--- src/rtl/dpram_port_adapter.sv ---
// dpram_port_adapter: request-side front end for one port of the 64-bit
// dual-port data RAM. Converts byte-addressed, sized load/store requests into
// word address, byte enables and lane-replicated write data, then aligns and
// extends the 1-cycle-latency read data into a 2-entry response FIFO.
//
// Handshake: a transfer happens on a channel in any cycle where valid and
// ready are both high; valid never depends on ready. req_ready_o looks ahead
// at the response pop (rsp_ready_i -> req_ready_o is combinational), so full
// throughput is kept while the consumer drains.
module dpram_port_adapter #(
  parameter int DataWidth     = 64,
  parameter int Depth         = 1280,
  parameter int AddrWidth     = $clog2(Depth),
  parameter int ByteAddrWidth = AddrWidth + 3
) (
  input  logic                     clk_i,
  input  logic                     rstn_i,
  input  logic                     req_valid_i,
  output logic                     req_ready_o,
  input  logic [ByteAddrWidth-1:0] req_addr_i,
  input  logic                     req_we_i,
  input  logic [1:0]               req_size_i,
  input  logic                     req_unsigned_i,
  input  logic [DataWidth-1:0]     req_wdata_i,
  output logic                     rsp_valid_o,
  input  logic                     rsp_ready_i,
  output logic [DataWidth-1:0]     rsp_rdata_o,
  output logic                     rsp_err_o,
  output logic [AddrWidth-1:0]     mem_addr_o,
  output logic [DataWidth-1:0]     mem_din_o,
  output logic [7:0]               mem_be_o,
  output logic                     mem_wren_o,
  output logic                     mem_rden_o,
  input  logic [DataWidth-1:0]     mem_dout_i
);

  localparam logic [AddrWidth:0] DepthW = Depth[AddrWidth:0];

  // Request decode
  logic [2:0]           req_off;
  logic [AddrWidth-1:0] req_waddr;
  logic                 align_err;
  logic                 range_err;
  logic                 req_err;
  logic                 req_acc;
  logic [7:0]           size_mask;

  // In-flight stage (the cycle the RAM is producing read data)
  logic       stage_valid_q, stage_valid_d;
  logic       stage_we_q, stage_we_d;
  logic [1:0] stage_size_q, stage_size_d;
  logic [2:0] stage_off_q, stage_off_d;
  logic       stage_uns_q, stage_uns_d;
  logic       stage_err_q, stage_err_d;

  // Response FIFO
  logic [DataWidth-1:0] fifo_rdata_q [2];
  logic [DataWidth-1:0] fifo_rdata_d [2];
  logic                 fifo_err_q [2];
  logic                 fifo_err_d [2];
  logic                 wr_ptr_q, wr_ptr_d;
  logic                 rd_ptr_q, rd_ptr_d;
  logic [1:0]           count_q, count_d;

  logic [1:0]           occ;
  logic                 push;
  logic                 pop;
  logic [DataWidth-1:0] shifted;
  logic                 sign_bit;
  logic                 fill;
  logic [DataWidth-1:0] load_ext;
  logic [DataWidth-1:0] push_rdata;

  // Request decode, credit check and RAM strobes
  always_comb begin
    req_off   = req_addr_i[2:0];
    req_waddr = req_addr_i[ByteAddrWidth-1:3];
    case (req_size_i)
      2'd0:    align_err = 1'b0;
      2'd1:    align_err = req_off[0];
      2'd2:    align_err = |req_off[1:0];
      default: align_err = |req_off;
    endcase
    range_err = ({1'b0, req_waddr} >= DepthW);
    req_err   = align_err | range_err;

    case (req_size_i)
      2'd0:    size_mask = 8'h01;
      2'd1:    size_mask = 8'h03;
      2'd2:    size_mask = 8'h0F;
      default: size_mask = 8'hFF;
    endcase

    rsp_valid_o = (count_q != 2'd0);
    pop         = rsp_valid_o & rsp_ready_i;
    push        = stage_valid_q;
    occ         = count_q + {1'b0, stage_valid_q};
    req_ready_o = rstn_i & ((occ < 2'd2) | pop);
    req_acc     = req_valid_i & req_ready_o;

    mem_addr_o = req_waddr;
    mem_wren_o = req_acc & req_we_i & ~req_err;
    mem_rden_o = req_acc & ~req_we_i & ~req_err;
    mem_be_o   = mem_wren_o ? (size_mask << req_off) : 8'h00;

    case (req_size_i)
      2'd0:    mem_din_o = {8{req_wdata_i[7:0]}};
      2'd1:    mem_din_o = {4{req_wdata_i[15:0]}};
      2'd2:    mem_din_o = {2{req_wdata_i[31:0]}};
      default: mem_din_o = req_wdata_i;
    endcase
  end

  // Load alignment and extension of the RAM word for the staged request
  always_comb begin
    shifted = mem_dout_i >> {stage_off_q, 3'b000};
    case (stage_size_q)
      2'd0:    sign_bit = shifted[7];
      2'd1:    sign_bit = shifted[15];
      default: sign_bit = shifted[31];
    endcase
    fill = ~stage_uns_q & sign_bit;
    case (stage_size_q)
      2'd0:    load_ext = {{56{fill}}, shifted[7:0]};
      2'd1:    load_ext = {{48{fill}}, shifted[15:0]};
      2'd2:    load_ext = {{32{fill}}, shifted[31:0]};
      default: load_ext = shifted;
    endcase
    push_rdata = (stage_err_q | stage_we_q) ? '0 : load_ext;

    rsp_rdata_o = rsp_valid_o ? fifo_rdata_q[rd_ptr_q] : '0;
    rsp_err_o   = rsp_valid_o & fifo_err_q[rd_ptr_q];
  end

  // Next-state for the stage register and the response FIFO
  always_comb begin
    stage_valid_d = req_acc;
    stage_we_d    = stage_we_q;
    stage_size_d  = stage_size_q;
    stage_off_d   = stage_off_q;
    stage_uns_d   = stage_uns_q;
    stage_err_d   = stage_err_q;
    if (req_acc) begin
      stage_we_d   = req_we_i;
      stage_size_d = req_size_i;
      stage_off_d  = req_off;
      stage_uns_d  = req_unsigned_i;
      stage_err_d  = req_err;
    end

    fifo_rdata_d = fifo_rdata_q;
    fifo_err_d   = fifo_err_q;
    wr_ptr_d     = wr_ptr_q;
    rd_ptr_d     = rd_ptr_q;
    // With the FIFO full, a same-cycle pop frees the head slot before the
    // push lands in it, so count stays at 2.
    if (push) begin
      fifo_rdata_d[wr_ptr_q] = push_rdata;
      fifo_err_d[wr_ptr_q]   = stage_err_q;
      wr_ptr_d               = ~wr_ptr_q;
    end
    if (pop) begin
      rd_ptr_d = ~rd_ptr_q;
    end
    count_d = count_q + {1'b0, push} - {1'b0, pop};
  end

  // State registers; reset discards any in-flight responses
  always_ff @(posedge clk_i or negedge rstn_i) begin
    if (!rstn_i) begin
      stage_valid_q <= 1'b0;
      stage_we_q    <= 1'b0;
      stage_size_q  <= 2'd0;
      stage_off_q   <= 3'd0;
      stage_uns_q   <= 1'b0;
      stage_err_q   <= 1'b0;
      fifo_rdata_q  <= '{default: '0};
      fifo_err_q    <= '{default: 1'b0};
      wr_ptr_q      <= 1'b0;
      rd_ptr_q      <= 1'b0;
      count_q       <= 2'd0;
    end else begin
      stage_valid_q <= stage_valid_d;
      stage_we_q    <= stage_we_d;
      stage_size_q  <= stage_size_d;
      stage_off_q   <= stage_off_d;
      stage_uns_q   <= stage_uns_d;
      stage_err_q   <= stage_err_d;
      fifo_rdata_q  <= fifo_rdata_d;
      fifo_err_q    <= fifo_err_d;
      wr_ptr_q      <= wr_ptr_d;
      rd_ptr_q      <= rd_ptr_d;
      count_q       <= count_d;
    end
  end

endmodule

--- config.mk ---
export PLATFORM = asap7
export DESIGN_NAME = dpram_port_adapter
export DESIGN_NICKNAME = d
export VERILOG_FILES = /design/src/rtl/dpram_port_adapter.sv
export SDC_FILE = /design/constraint.sdc
export NUM_CORES = 1
export LEC_CHECK = 0
export BUFFER_PORTS_ARGS = -buffer_cell BUFx2_ASAP7_75t_R
export CORE_ASPECT_RATIO = 1.1
export CORE_UTILIZATION = 40
export CORNER = TC
export DETAILED_ROUTE_END_ITERATION = 16
export PLACE_DENSITY = 0.74
export SETUP_SLACK_MARGIN = 40.0
export SYNTH_ARGS = -nofsm -noshare
export SYNTH_HDL_FRONTEND = slang
export SYNTH_SLANG_ARGS = --single-unit
--- constraint.sdc ---
# times in ps, capacitances in fF
create_clock -name clk_i -period 440 [get_ports clk_i]
set_input_delay 44 -clock clk_i [delete_from_list [all_inputs] [get_ports clk_i]]
set_output_delay 44 -clock clk_i [all_outputs]
set_load 1 [all_outputs]
==> reports/metrics.yaml, run 1 <==
status: "finished, final reports clean"
globalRouteOverflowTotal: 0
grt_use_m4_pct: 5.82
io_buffers: 285
worstSetupPathType: "register to primary output"
synthArstFlopShare_pct: 100
finalCritPeriodShare_pct: 89.0
cts_tree: "built"
clock-sinks: 143
ir_drop_mv: 3.90
cts_max_level: 4
critPathMaxFanout: 4
sw_frac_of_total_pct: 36.6
die_y_um: 23.6
worst_slew_pin_slew_ps: 231
dieArea_um2: 512
p_clk_share_pct: 21.5
max_freq_mhz: 2550
start_kind: "register"
fin_area_um2: 201
mostFrequentLayoutCell: "BUFx2"
crit_path_end_kind: "primary output"
syn_area_um2: 170
final_cells: 1865
start_util_pct: 40.7
clk-insertion-delay-late_ps: 80
via_count: 14500
yosysSeqAreaShare_pct: 31.9
core_area_um2: 418
wl_m3_um: 2370
root_buffer: "BUFx8"
finalHoldViolations: 0
gp_congestion: 0.630
hp-class: "primary input to asynchronous set/reset pin"
max-cap-violations: 0
drc: 0
p_leak_nw: 144
grt_busiest_layer: "M2"
wl_per_cell_um: 2.62
cts.path.max_buffers: 2
io_pins: 302
final_cell_mix: "287 x BUFx2, 205 x NAND2x1, 192 x OA211x2"
p_sw_mw: 0.853
ys_warn_count: 1
seq_power_share_pct: 31.5
drt_pre_antenna_iters: 4
whs_ps: 2.34
finalSetupViolations: 0
drive_gt1_share_pct: 43.6
m2_usage_pct: 24.8
crit_required_ps: 396
grt_max_degree: 95
place_hpwl_um: 3730
path_clk_slew_ps: 13
fin_nets: 1844
core.rowCount: 79
fin_crit_ps: 391
combPwrFrac_pct: 47.0
synth_cell_types: 35
die_x_um: 21.7
vias_per_cell: 7.76
finalSetupTns_ps: 0
ys.flop_type: "DFFASRHQNx1"
drt.antenna.violating_nets: 0
first_iter_violations: 403
grt_util_all_layers_pct: 11.4
gr-usage-m3_pct: 22.4
power.total_mw: 2.33
place_area_um2: 193
internal_power_mw: 1.48
cp.arrival_ps: 347
ys_seq_elements: 143
diodes: 0
grt_first_pass_wirelength_um: 7280
cts_made_buffers: 17
clock_skew_ps: 8.25
areaGrowthSynthToFinish_pct: 18.1
route.m4.wl_um: 822
place_inst: 1825
power_density_nw_per_um2: 11600
relSlewSlack_pct: 27.9
rsz0062_at_grt: "no"
syn-mean-instance-area_um2: 0.124
syn-instance-count: 1366
first_global_vias: 12700
wl_um: 4900
slew_viol_final: 0
drt-m2-wl_um: 1540
## layer usage
layer	share of wire, %	vias up
M1	-	5266
M2	31	7835
M3	48	1233
M4	17	145
M5	3.2	2
M6	0	0
M7	0	-
## repair_timing
| action | 4_1_cts | 5_1_grt |
|---|---|---|
| setup endpoints to repair | 18 | 38 |
| pin swaps | 1 | 1 |
| hold buffers | 2 | 0 |
| gates resized for setup | 3 | 2 |
| endpoints found under the hold margin | 2 | 0 |
| setup buffers | 6 | 0 |
## power groups by stage
stage	combinational [mW]	sequential [mW]	clock, mW
after CTS	1.09	0.734	0.501
after detailed placement	1.08	0.740	0
after global routing	1.15	0.744	0.514
after floorplan	0.894	0.715	0
final	1.10	0.735	0.501
after global placement	1.07	0.737	0
## critical path, cell delays in order, from the launching register on
cell	delay, ps
DFFASRHQNx1	74
OA21x2	31
OA31x2	28
AND4x2	40
AND2x2	25
OA21x2	23
OA211x2	27
BUFx2	20
## layout make-up
class | count | area (um^2)
well taps | 158 | 4.61
multi-input cells | 944 | 98.3
repair buffers | 322 | 24.7
fillers | 2160 | 217
clock inverters | 6 | 0.539
inverters | 123 | 5.44
clock buffers | 26 | 6.81
tie cells | 143 | 6.25
flip-flops and latches | 143 | 54.2
## registers in the layout, summed over array words and instances, names as in the netlist
signal / cells
count_q: 2
fifo_err_q: 2
fifo_rdata_q: 128
push: 1
rd_ptr_q: 1
stage_err_q: 1
stage_off_q: 3
stage_size_q: 2
stage_uns_q: 1
stage_we_q: 1
wr_ptr_q: 1
## through the flow
stage	setup slack (ps)	util (%)
after global routing	40.6	48.0
after CTS	44.5	48.0
after global placement	85.1	46.1
after floorplan	92.9	-
after detailed placement	79.4	46.1
final	48.6	48.0
## synthesized netlist by cell type (all sizes together) (2+ instances only)
cell type  count  area (um^2)
NOR2          11        0.962
AOI221        41         8.37
AOI22          3        0.437
OR3           29         2.54
AO21         151         13.2
OR4            2        0.204
INV          123         5.42
AO211          4        0.933
OA31           3        0.656
AOI21         23         2.68
OA21          49         5.00
AO22          20         2.62
AND2          93         8.14
BUF          155         12.1
OAI21         11         1.28
OA211        192         22.4
NAND2        205         17.9
XNOR2          2        0.321
DFFASRHQN    143         54.2
AO221          7         1.02
AND3          41         3.59
AOI211         6         1.05
NOR3           3        0.481
OR2           42         3.67
## worst paths after layout
path	start	to	slack [ps]	cells after the start
setup / recovery	count_q[1]	mem_be_o[5]	49	7
hold / removal	rstn_i	wr_ptr_q	2	2
setup reg to reg	stage_off_q[0]	fifo_rdata_q[100]	57	7
hold reg to reg	fifo_err_q[1]	fifo_err_q[1]	60	1
max in group asynchronous	rstn_i	fifo_rdata_q[60]	361	2
min in group clk_i	req_valid_i	stage_off_q[0]	9	3
## cells by family after synthesis
family	Yosys count	synth area share (%)
xor+xnor	3	0.283
other cells	1	0.0257
buf+inv	278	10.3
simple gates	428	22.2
compound gates	513	35.3
flops	143	31.9
Note: power is estimated with default switching activity, not from simulation.
==> run 2: changes to the inputs <==
--- a/config.mk
+++ b/config.mk
@@ -7,10 +7,10 @@
 export LEC_CHECK = 0
 export BUFFER_PORTS_ARGS = -buffer_cell BUFx2_ASAP7_75t_R
 export CORE_ASPECT_RATIO = 1.1
-export CORE_UTILIZATION = 40
+export CORE_UTILIZATION = 56
 export CORNER = TC
 export DETAILED_ROUTE_END_ITERATION = 16
-export PLACE_DENSITY = 0.74
+export PLACE_DENSITY = 0.94
 export SETUP_SLACK_MARGIN = 40.0
 export SYNTH_ARGS = -nofsm -noshare
 export SYNTH_HDL_FRONTEND = slang
==> reports/metrics.yaml, run 2 (synthesis gave the netlist of run 1 again) <==
combPwrFrac_pct: 49.9  # was 47.0%
rsz0062_at_grt: "yes"  # was no
final_cell_mix: "288 x BUFx2, 205 x NAND2x1, 192 x OA211x2"  # was 287 x BUFx2, 205 x NAND2x1, 192 x OA211x2
start_util_pct: 56.7  # was 40.7%
vias_per_cell: 7.99  # was 7.76
drive_gt1_share_pct: 43.8  # was 43.6%
wl_um: 4750  # was 4900 um
grt_first_pass_wirelength_um: 7110  # was 7280 um
relSlewSlack_pct: 33.7  # was 27.9%
cp.arrival_ps: 355  # was 347 ps
critPathTopFamily: "compound AO/OA/AOI/OAI gates"  # unchanged
areaGrowthSynthToFinish_pct: 17.0  # was 18.1%
cts_tree: "built"  # unchanged
die_x_um: 18.6  # was 21.7 um
cts_made_buffers: 17  # unchanged
r2r_cells: 7  # unchanged
crit_required_ps: 396  # about the same
cts.path.max_buffers: 2  # unchanged
p_leak_nw: 141  # was 144 nW
max_freq_mhz: 2510  # was 2550 MHz
diodes: 0  # unchanged
finalWorstSetupSlack_ps: 41.2  # was 48.6 ps
dieArea_um2: 377  # was 512 um^2
finalCritPeriodShare_pct: 90.6  # was 89.0%
clk-insertion-delay-late_ps: 87  # was 80 ps
top_register: "fifo_rdata_q"  # unchanged
critPathMaxStageDelay_ps: 76  # was 74 ps
crit_path_end_kind: "primary output"  # unchanged
clock_skew_ps: 7.42  # was 8.25 ps
hold_path_depth: 3
max-cap-violations: 0  # unchanged
status: "finished, final reports clean"  # unchanged
power_density_nw_per_um2: 11100  # was 11600 nW/um^2
drc: 0  # unchanged
drt_pre_antenna_iters: 5  # was 4
wl_per_cell_um: 2.57  # was 2.62 um
grt_util_all_layers_pct: 14.9  # was 11.4%
sw_frac_of_total_pct: 38.9  # was 36.6%
path_buf_inv: 1  # unchanged
first_iter_violations: 451  # was 403
p_sw_mw: 0.860  # was 0.853 mW
finalSetupViolations: 0  # unchanged
ir_drop_mv: 6.37  # was 3.90 mV
whs_endpoint: "count_q[1]"
hp-class: "primary input to register"  # was primary input to asynchronous set/reset pin
largest_reg_flops: 128  # unchanged
core.rowCount: 67  # was 79
path_clk_slew_ps: 16  # was 13 ps
worstHoldStart: "rsp_ready_i"
power.total_mw: 2.21  # was 2.33 mW
gp_congestion: 0.699  # was 0.630
timing.rr.start: "stage_off_q[0]"  # unchanged
globalRouteOverflowTotal: 0  # unchanged
grt_max_degree: 118  # was 95
slew_viol_final: 0  # unchanged
first_global_vias: 13200  # was 12700
fin_nets: 1850  # was 1844
core_area_um2: 300  # was 418 um^2
worst_slew_pin_slew_ps: 212  # was 231 ps
io_buffers: 285  # unchanged
r2r-end: "fifo_rdata_q[60]"  # was fifo_rdata_q[100]
internal_power_mw: 1.35  # was 1.48 mW
critPathMaxFanout: 5  # was 4
nFillCells: 1361  # was 2160
crit_chain: "OA21x2 -> OA31x2 -> AND4x2 -> AND3x1 -> OA211x2 -> BUFx2"  # was OA21x2 -> OA31x2 -> AND4x2 -> AND2x2 -> OA21x2 -> OA211x2 -> BUFx2
drt.antenna.violating_nets: 0  # unchanged
finalSetupTns_ps: 0  # unchanged
fin_crit_ps: 399  # was 391 ps
cts_max_level: 4  # unchanged
pre_cts_slack_ps: 53.3  # was 79.4 ps
p_clk_share_pct: 16.8  # was 21.5%
worstSetupPathType: "register to primary output"  # unchanged
finalHoldViolations: 0  # unchanged
via_count: 14800  # was 14500
start_kind: "register"  # unchanged
io_pins: 302  # unchanged
critPathSlowestCell: "DFFASRHQNx1"  # unchanged
die_y_um: 20.3  # was 23.6 um
reg_top3: "fifo_rdata_q: 128 flops, stage_off_q: 3 flops"  # unchanged
place_hpwl_um: 3530  # was 3730 um
whs_ps: 7.89  # was 2.34 ps
root_buffer: "BUFx4"  # was BUFx8
mostFrequentLayoutCell: "BUFx2"  # unchanged
clock-sinks: 143  # unchanged
seq_power_share_pct: 33.3  # was 31.5%
fin_util_pct: 66.4  # was 48.0%
r2r_setup_slack_ps: 47  # was 57 ps
==> run 2: cell types whose count changed in the layout (fill, tap and decap cells not counted), sizes merged <==
| cell | previous run | this run |
|---|---|---|
| CKINVDC | 0 | 2 |
| INV | 129 | 133 |
==> run 2: power by group through the flow <==
stage	Sequential, mW	Combinational (mW)	Clock (mW)
2_1_floorplan	0.715	0.894	0
6_report	0.736	1.10	0.370
4_1_cts	0.735	1.09	0.369
5_1_grt	0.743	1.15	0.380
3_5_place_dp	0.741	1.08	0
3_3_place_gp	0.735	1.06	0
==> run 2: metrics by stage <==
| step | area [um^2] | instances |
|---|---|---|
| CTS | 199 | 1845 |
| global placement | 192 | 1801 |
| global route | 199 | 1847 |
| floorplan | 176 | 1508 |
| finish | 199 | 1847 |
| detailed placement | 192 | 1801 |
==> run 2: worst max-delay path by stage <==
stage                        start                end  slack [ps]  cells past startpoint
finish                  count_q[0]        mem_be_o[1]          41                      6
global route            count_q[0]        mem_be_o[5]          32                      7
CTS                     count_q[0]        mem_be_o[5]          40                      7
detailed placement  stage_off_q[1]   fifo_rdata_q[44]          53                      7
global placement    stage_off_q[1]  fifo_rdata_q[105]          59                      7
floorplan           stage_off_q[0]   fifo_rdata_q[31]          93                      8
==> run 2: area by class of cell <==
type	instances	area [um^2]	share of cell area, %
sequential	143	54.2	27.2
tie	143	6.25	3.14
inverter	123	5.44	2.73
multi-input combinational	944	98.4	49.4
clock inverter	12	1.62	0.813
clock buffer	20	3.95	1.99
tap	134	3.91	1.96
timing repair buffer	328	25.2	12.7
==> run 2: metal layers <==
metal / part of all wire (%) / GRT usage [%] / wire length [um]
M2: 26 / 29.2 / 1230
M3: 51 / 31.2 / 2400
M4: 19 / 8.46 / 918
M5: 4.2 / 4.37 / 198
M6: 0.063 / 0.0337 / 3
M7: 0 / 0 / 0
==> run 2: worst min-delay path, delay by kind of cell <==
family / cells / cell delay, ps
AOI/OAI and AO/OA: 2 / 41
buffers and inverters: 1 / 23
==> run 2: timing repair <==
action                                  CTS  global route
hold buffers                              5             1
resized for setup                         3             6
endpoints found under the setup margin   18           137
pin swaps                                 1             8
hold endpoints to repair                  7             2
setup buffers                             7             1
==> run 3: changes to the inputs <==
--- a/config.mk
+++ b/config.mk
@@ -7,10 +7,10 @@
 export LEC_CHECK = 0
 export BUFFER_PORTS_ARGS = -buffer_cell BUFx2_ASAP7_75t_R
 export CORE_ASPECT_RATIO = 1.1
-export CORE_UTILIZATION = 56
+export CORE_UTILIZATION = 50
 export CORNER = TC
 export DETAILED_ROUTE_END_ITERATION = 16
-export PLACE_DENSITY = 0.94
+export PLACE_DENSITY = 0.87
 export SETUP_SLACK_MARGIN = 40.0
 export SYNTH_ARGS = -nofsm -noshare
 export SYNTH_HDL_FRONTEND = slang
==> reports/metrics.yaml, run 3 (synthesis gave the netlist of run 1 again) <==
cts.path.max_buffers: 2  # unchanged
finalWorstSetupSlack_ps: 42.8  # was 41.2 ps
cts_max_level: 4  # unchanged
finalSetupViolations: 0  # unchanged
rsz0062_at_grt: "yes"  # unchanged
seqCellArea_um2: 54.2  # unchanged
r2r-end: "fifo_rdata_q[30]"  # was fifo_rdata_q[60]
sw_frac_of_total_pct: 38.1  # was 38.9%
combPwrFrac_pct: 50.5  # was 49.9%
internal_power_mw: 1.36  # was 1.35 mW
fin_nets: 1859  # was 1850
multiInputGateArea_um2: 98.4  # unchanged
power.total_mw: 2.20  # was 2.21 mW
diodes: 0  # unchanged
clock-sinks: 143  # unchanged
reg_top3: "fifo_rdata_q: 128 flops, stage_off_q: 3 flops"  # unchanged
timing.rr.start: "stage_off_q[1]"  # was stage_off_q[0]
path_clk_slew_ps: 14  # was 16 ps
wl_per_cell_um: 2.58  # was 2.57 um
largest_reg_flops: 128  # unchanged
worstHoldStart: "req_we_i"  # was rsp_ready_i
critPathMaxFanout: 3  # was 5
clock_skew_ps: 4.90  # was 7.42 ps
relSlewSlack_pct: 27.7  # was 33.7%
max-cap-violations: 0  # unchanged
finalHoldViolations: 0  # unchanged
cp.arrival_ps: 353  # was 355 ps
drive_gt1_share_pct: 44.0  # was 43.8%
die_y_um: 21.3  # was 20.3 um
hp-class: "primary input to register"  # unchanged
slew_viol_final: 0  # unchanged
top_register: "fifo_rdata_q"  # unchanged
nFillCells: 1660  # was 1361
max_freq_mhz: 2520  # was 2510 MHz
drt-m2-wl_um: 1410  # was 1230 um
power_density_nw_per_um2: 11000  # was 11100 nW/um^2
wl_um: 4800  # was 4750 um
core_area_um2: 336  # was 300 um^2
root_buffer: "BUFx4"  # unchanged
grt_max_degree: 127  # was 118
fin_crit_ps: 397  # was 399 ps
seq_power_share_pct: 33.4  # was 33.3%
vias_per_cell: 7.95  # was 7.99
route.m4.wl_um: 882  # was 918 um
cts_made_buffers: 17  # unchanged
critPathMaxStageDelay_ps: 60  # was 76 ps
die_x_um: 19.6  # was 18.6 um
gp_congestion: 0.657  # was 0.699
maxUsedRoutingLayer: "M6"  # unchanged
via_count: 14800  # about the same
crit_path_end_kind: "primary output"  # unchanged
mostFrequentLayoutCell: "BUFx2"  # unchanged
crit_required_ps: 396  # about the same
globalRouteOverflowTotal: 0  # unchanged
ir_drop_mv: 5.83  # was 6.37 mV
finalSetupTns_ps: 0  # unchanged
worstSetupPathType: "register to primary output"  # unchanged
p_clk_share_pct: 16.1  # was 16.8%
p_leak_nw: 143  # was 141 nW
drt_pre_antenna_iters: 5  # unchanged
worst_slew_pin_slew_ps: 231  # was 212 ps
whs_ps: 5.73  # was 7.89 ps
io_buffers: 285  # unchanged
r2r_cells: 6  # was 7
first_global_vias: 13200  # about the same
core.rowCount: 71  # was 67
io_pins: 302  # unchanged
r2r_setup_slack_ps: 63  # was 47 ps
drt.antenna.violating_nets: 0  # unchanged
status: "finished, final reports clean"  # unchanged
clk-insertion-delay-late_ps: 85  # was 87 ps
wl_m3_um: 2300  # was 2400 um
dieArea_um2: 418  # was 377 um^2
final_cell_mix: "289 x BUFx2, 205 x NAND2x1, 192 x OA211x2"  # was 288 x BUFx2, 205 x NAND2x1, 192 x OA211x2
fin_util_pct: 59.3  # was 66.4%
whs_endpoint: "stage_we_q"  # was count_q[1]
pre_cts_slack_ps: 80.0  # was 53.3 ps
grt_util_all_layers_pct: 13.5  # was 14.9%
critPathSlowestCell: "DFFASRHQNx1"  # unchanged
first_iter_violations: 451  # unchanged
areaGrowthSynthToFinish_pct: 17.3  # was 17.0%
critPathLaunch: "count_q[1]"  # was count_q[0]
cts_tree: "built"  # unchanged
drc: 0  # unchanged
crit_chain: "BUFx3 -> OA21x2 -> OA31x2 -> AND4x2 -> AND2x4 -> OA21x2 -> OA211x2 -> BUFx3"  # was OA21x2 -> OA31x2 -> AND4x2 -> AND3x1 -> OA211x2 -> BUFx2
hold_path_depth: 3  # unchanged
start_kind: "register"  # unchanged
p_sw_mw: 0.840  # was 0.860 mW
grt_first_pass_wirelength_um: 7170  # was 7110 um
start_util_pct: 50.5  # was 56.7%
finalCritPeriodShare_pct: 90.3  # was 90.6%
place_hpwl_um: 3630  # was 3530 um
==> run 3: final cells by class <==
type | count | share of cell area, %
multi-input cells | 944 | 49.3
flip-flops and latches | 143 | 27.2
repair buffers | 337 | 13.1
tie cells | 143 | 3.14
inverters | 123 | 2.72
clock buffers | 22 | 2.11
well taps | 142 | 2.08
clock inverters | 8 | 0.336
==> run 3: power by group through the flow <==
stage	Sequential [mW]	Combinational [mW]	Clock (mW)
floorplan	0.715	0.894	0
global placement	0.739	1.07	0
detailed placement	0.743	1.08	0
CTS	0.736	1.09	0.354
global route	0.744	1.16	0.367
finish	0.735	1.11	0.355
==> run 3: worst max path at each step <==
| stage | endpoint | slack [ps] | depth (start not counted) |
|---|---|---|---|
| 2_1_floorplan | fifo_rdata_q[31] | 93 | 8 |
| 3_3_place_gp | fifo_rdata_q[31] | 85 | 7 |
| 3_5_place_dp | fifo_rdata_q[86] | 80 | 6 |
| 4_1_cts | rsp_rdata_o[13] | 43 | 5 |
| 5_1_grt | mem_be_o[6] | 35 | 8 |
| 6_report | mem_be_o[6] | 43 | 8 |
==> run 3: stage by stage <==
| stage | std cells | cell area, um^2 |
|---|---|---|
| 4_1_cts | 1857 | 199 |
| 3_5_place_dp | 1815 | 193 |
| 5_1_grt | 1862 | 199 |
| 3_3_place_gp | 1815 | 193 |
| 6_report | 1862 | 199 |
| 2_1_floorplan | 1508 | 176 |
==> run 3: routing by layer <==
| layer | GRT usage (%) | vias up |
|---|---|---|
| M3 | 27.0 | 1418 |
| M6 | 0.0150 | 0 |
| M1 | - | 5294 |
| M2 | 28.5 | 7922 |
| M7 | 0 | - |
| M5 | 4.09 | 8 |
| M4 | 6.99 | 153 |
==> run 3: repair_timing <==
item	in CTS	in global routing
hold endpoints to repair	6	3
setup buffers	7	4
pin swaps	2	6
setup endpoints to repair	11	55
hold buffers	5	1
gates resized for setup	2	4
==> run 3: worst max-delay path: cells and delay by family, from the launching register on <==
kind / cells / cell delay [ps]
AOI/OAI and AO/OA: 4 / 101
DFF: 1 / 60
buffers and inverters: 2 / 42
and+or+nand+nor: 2 / 64
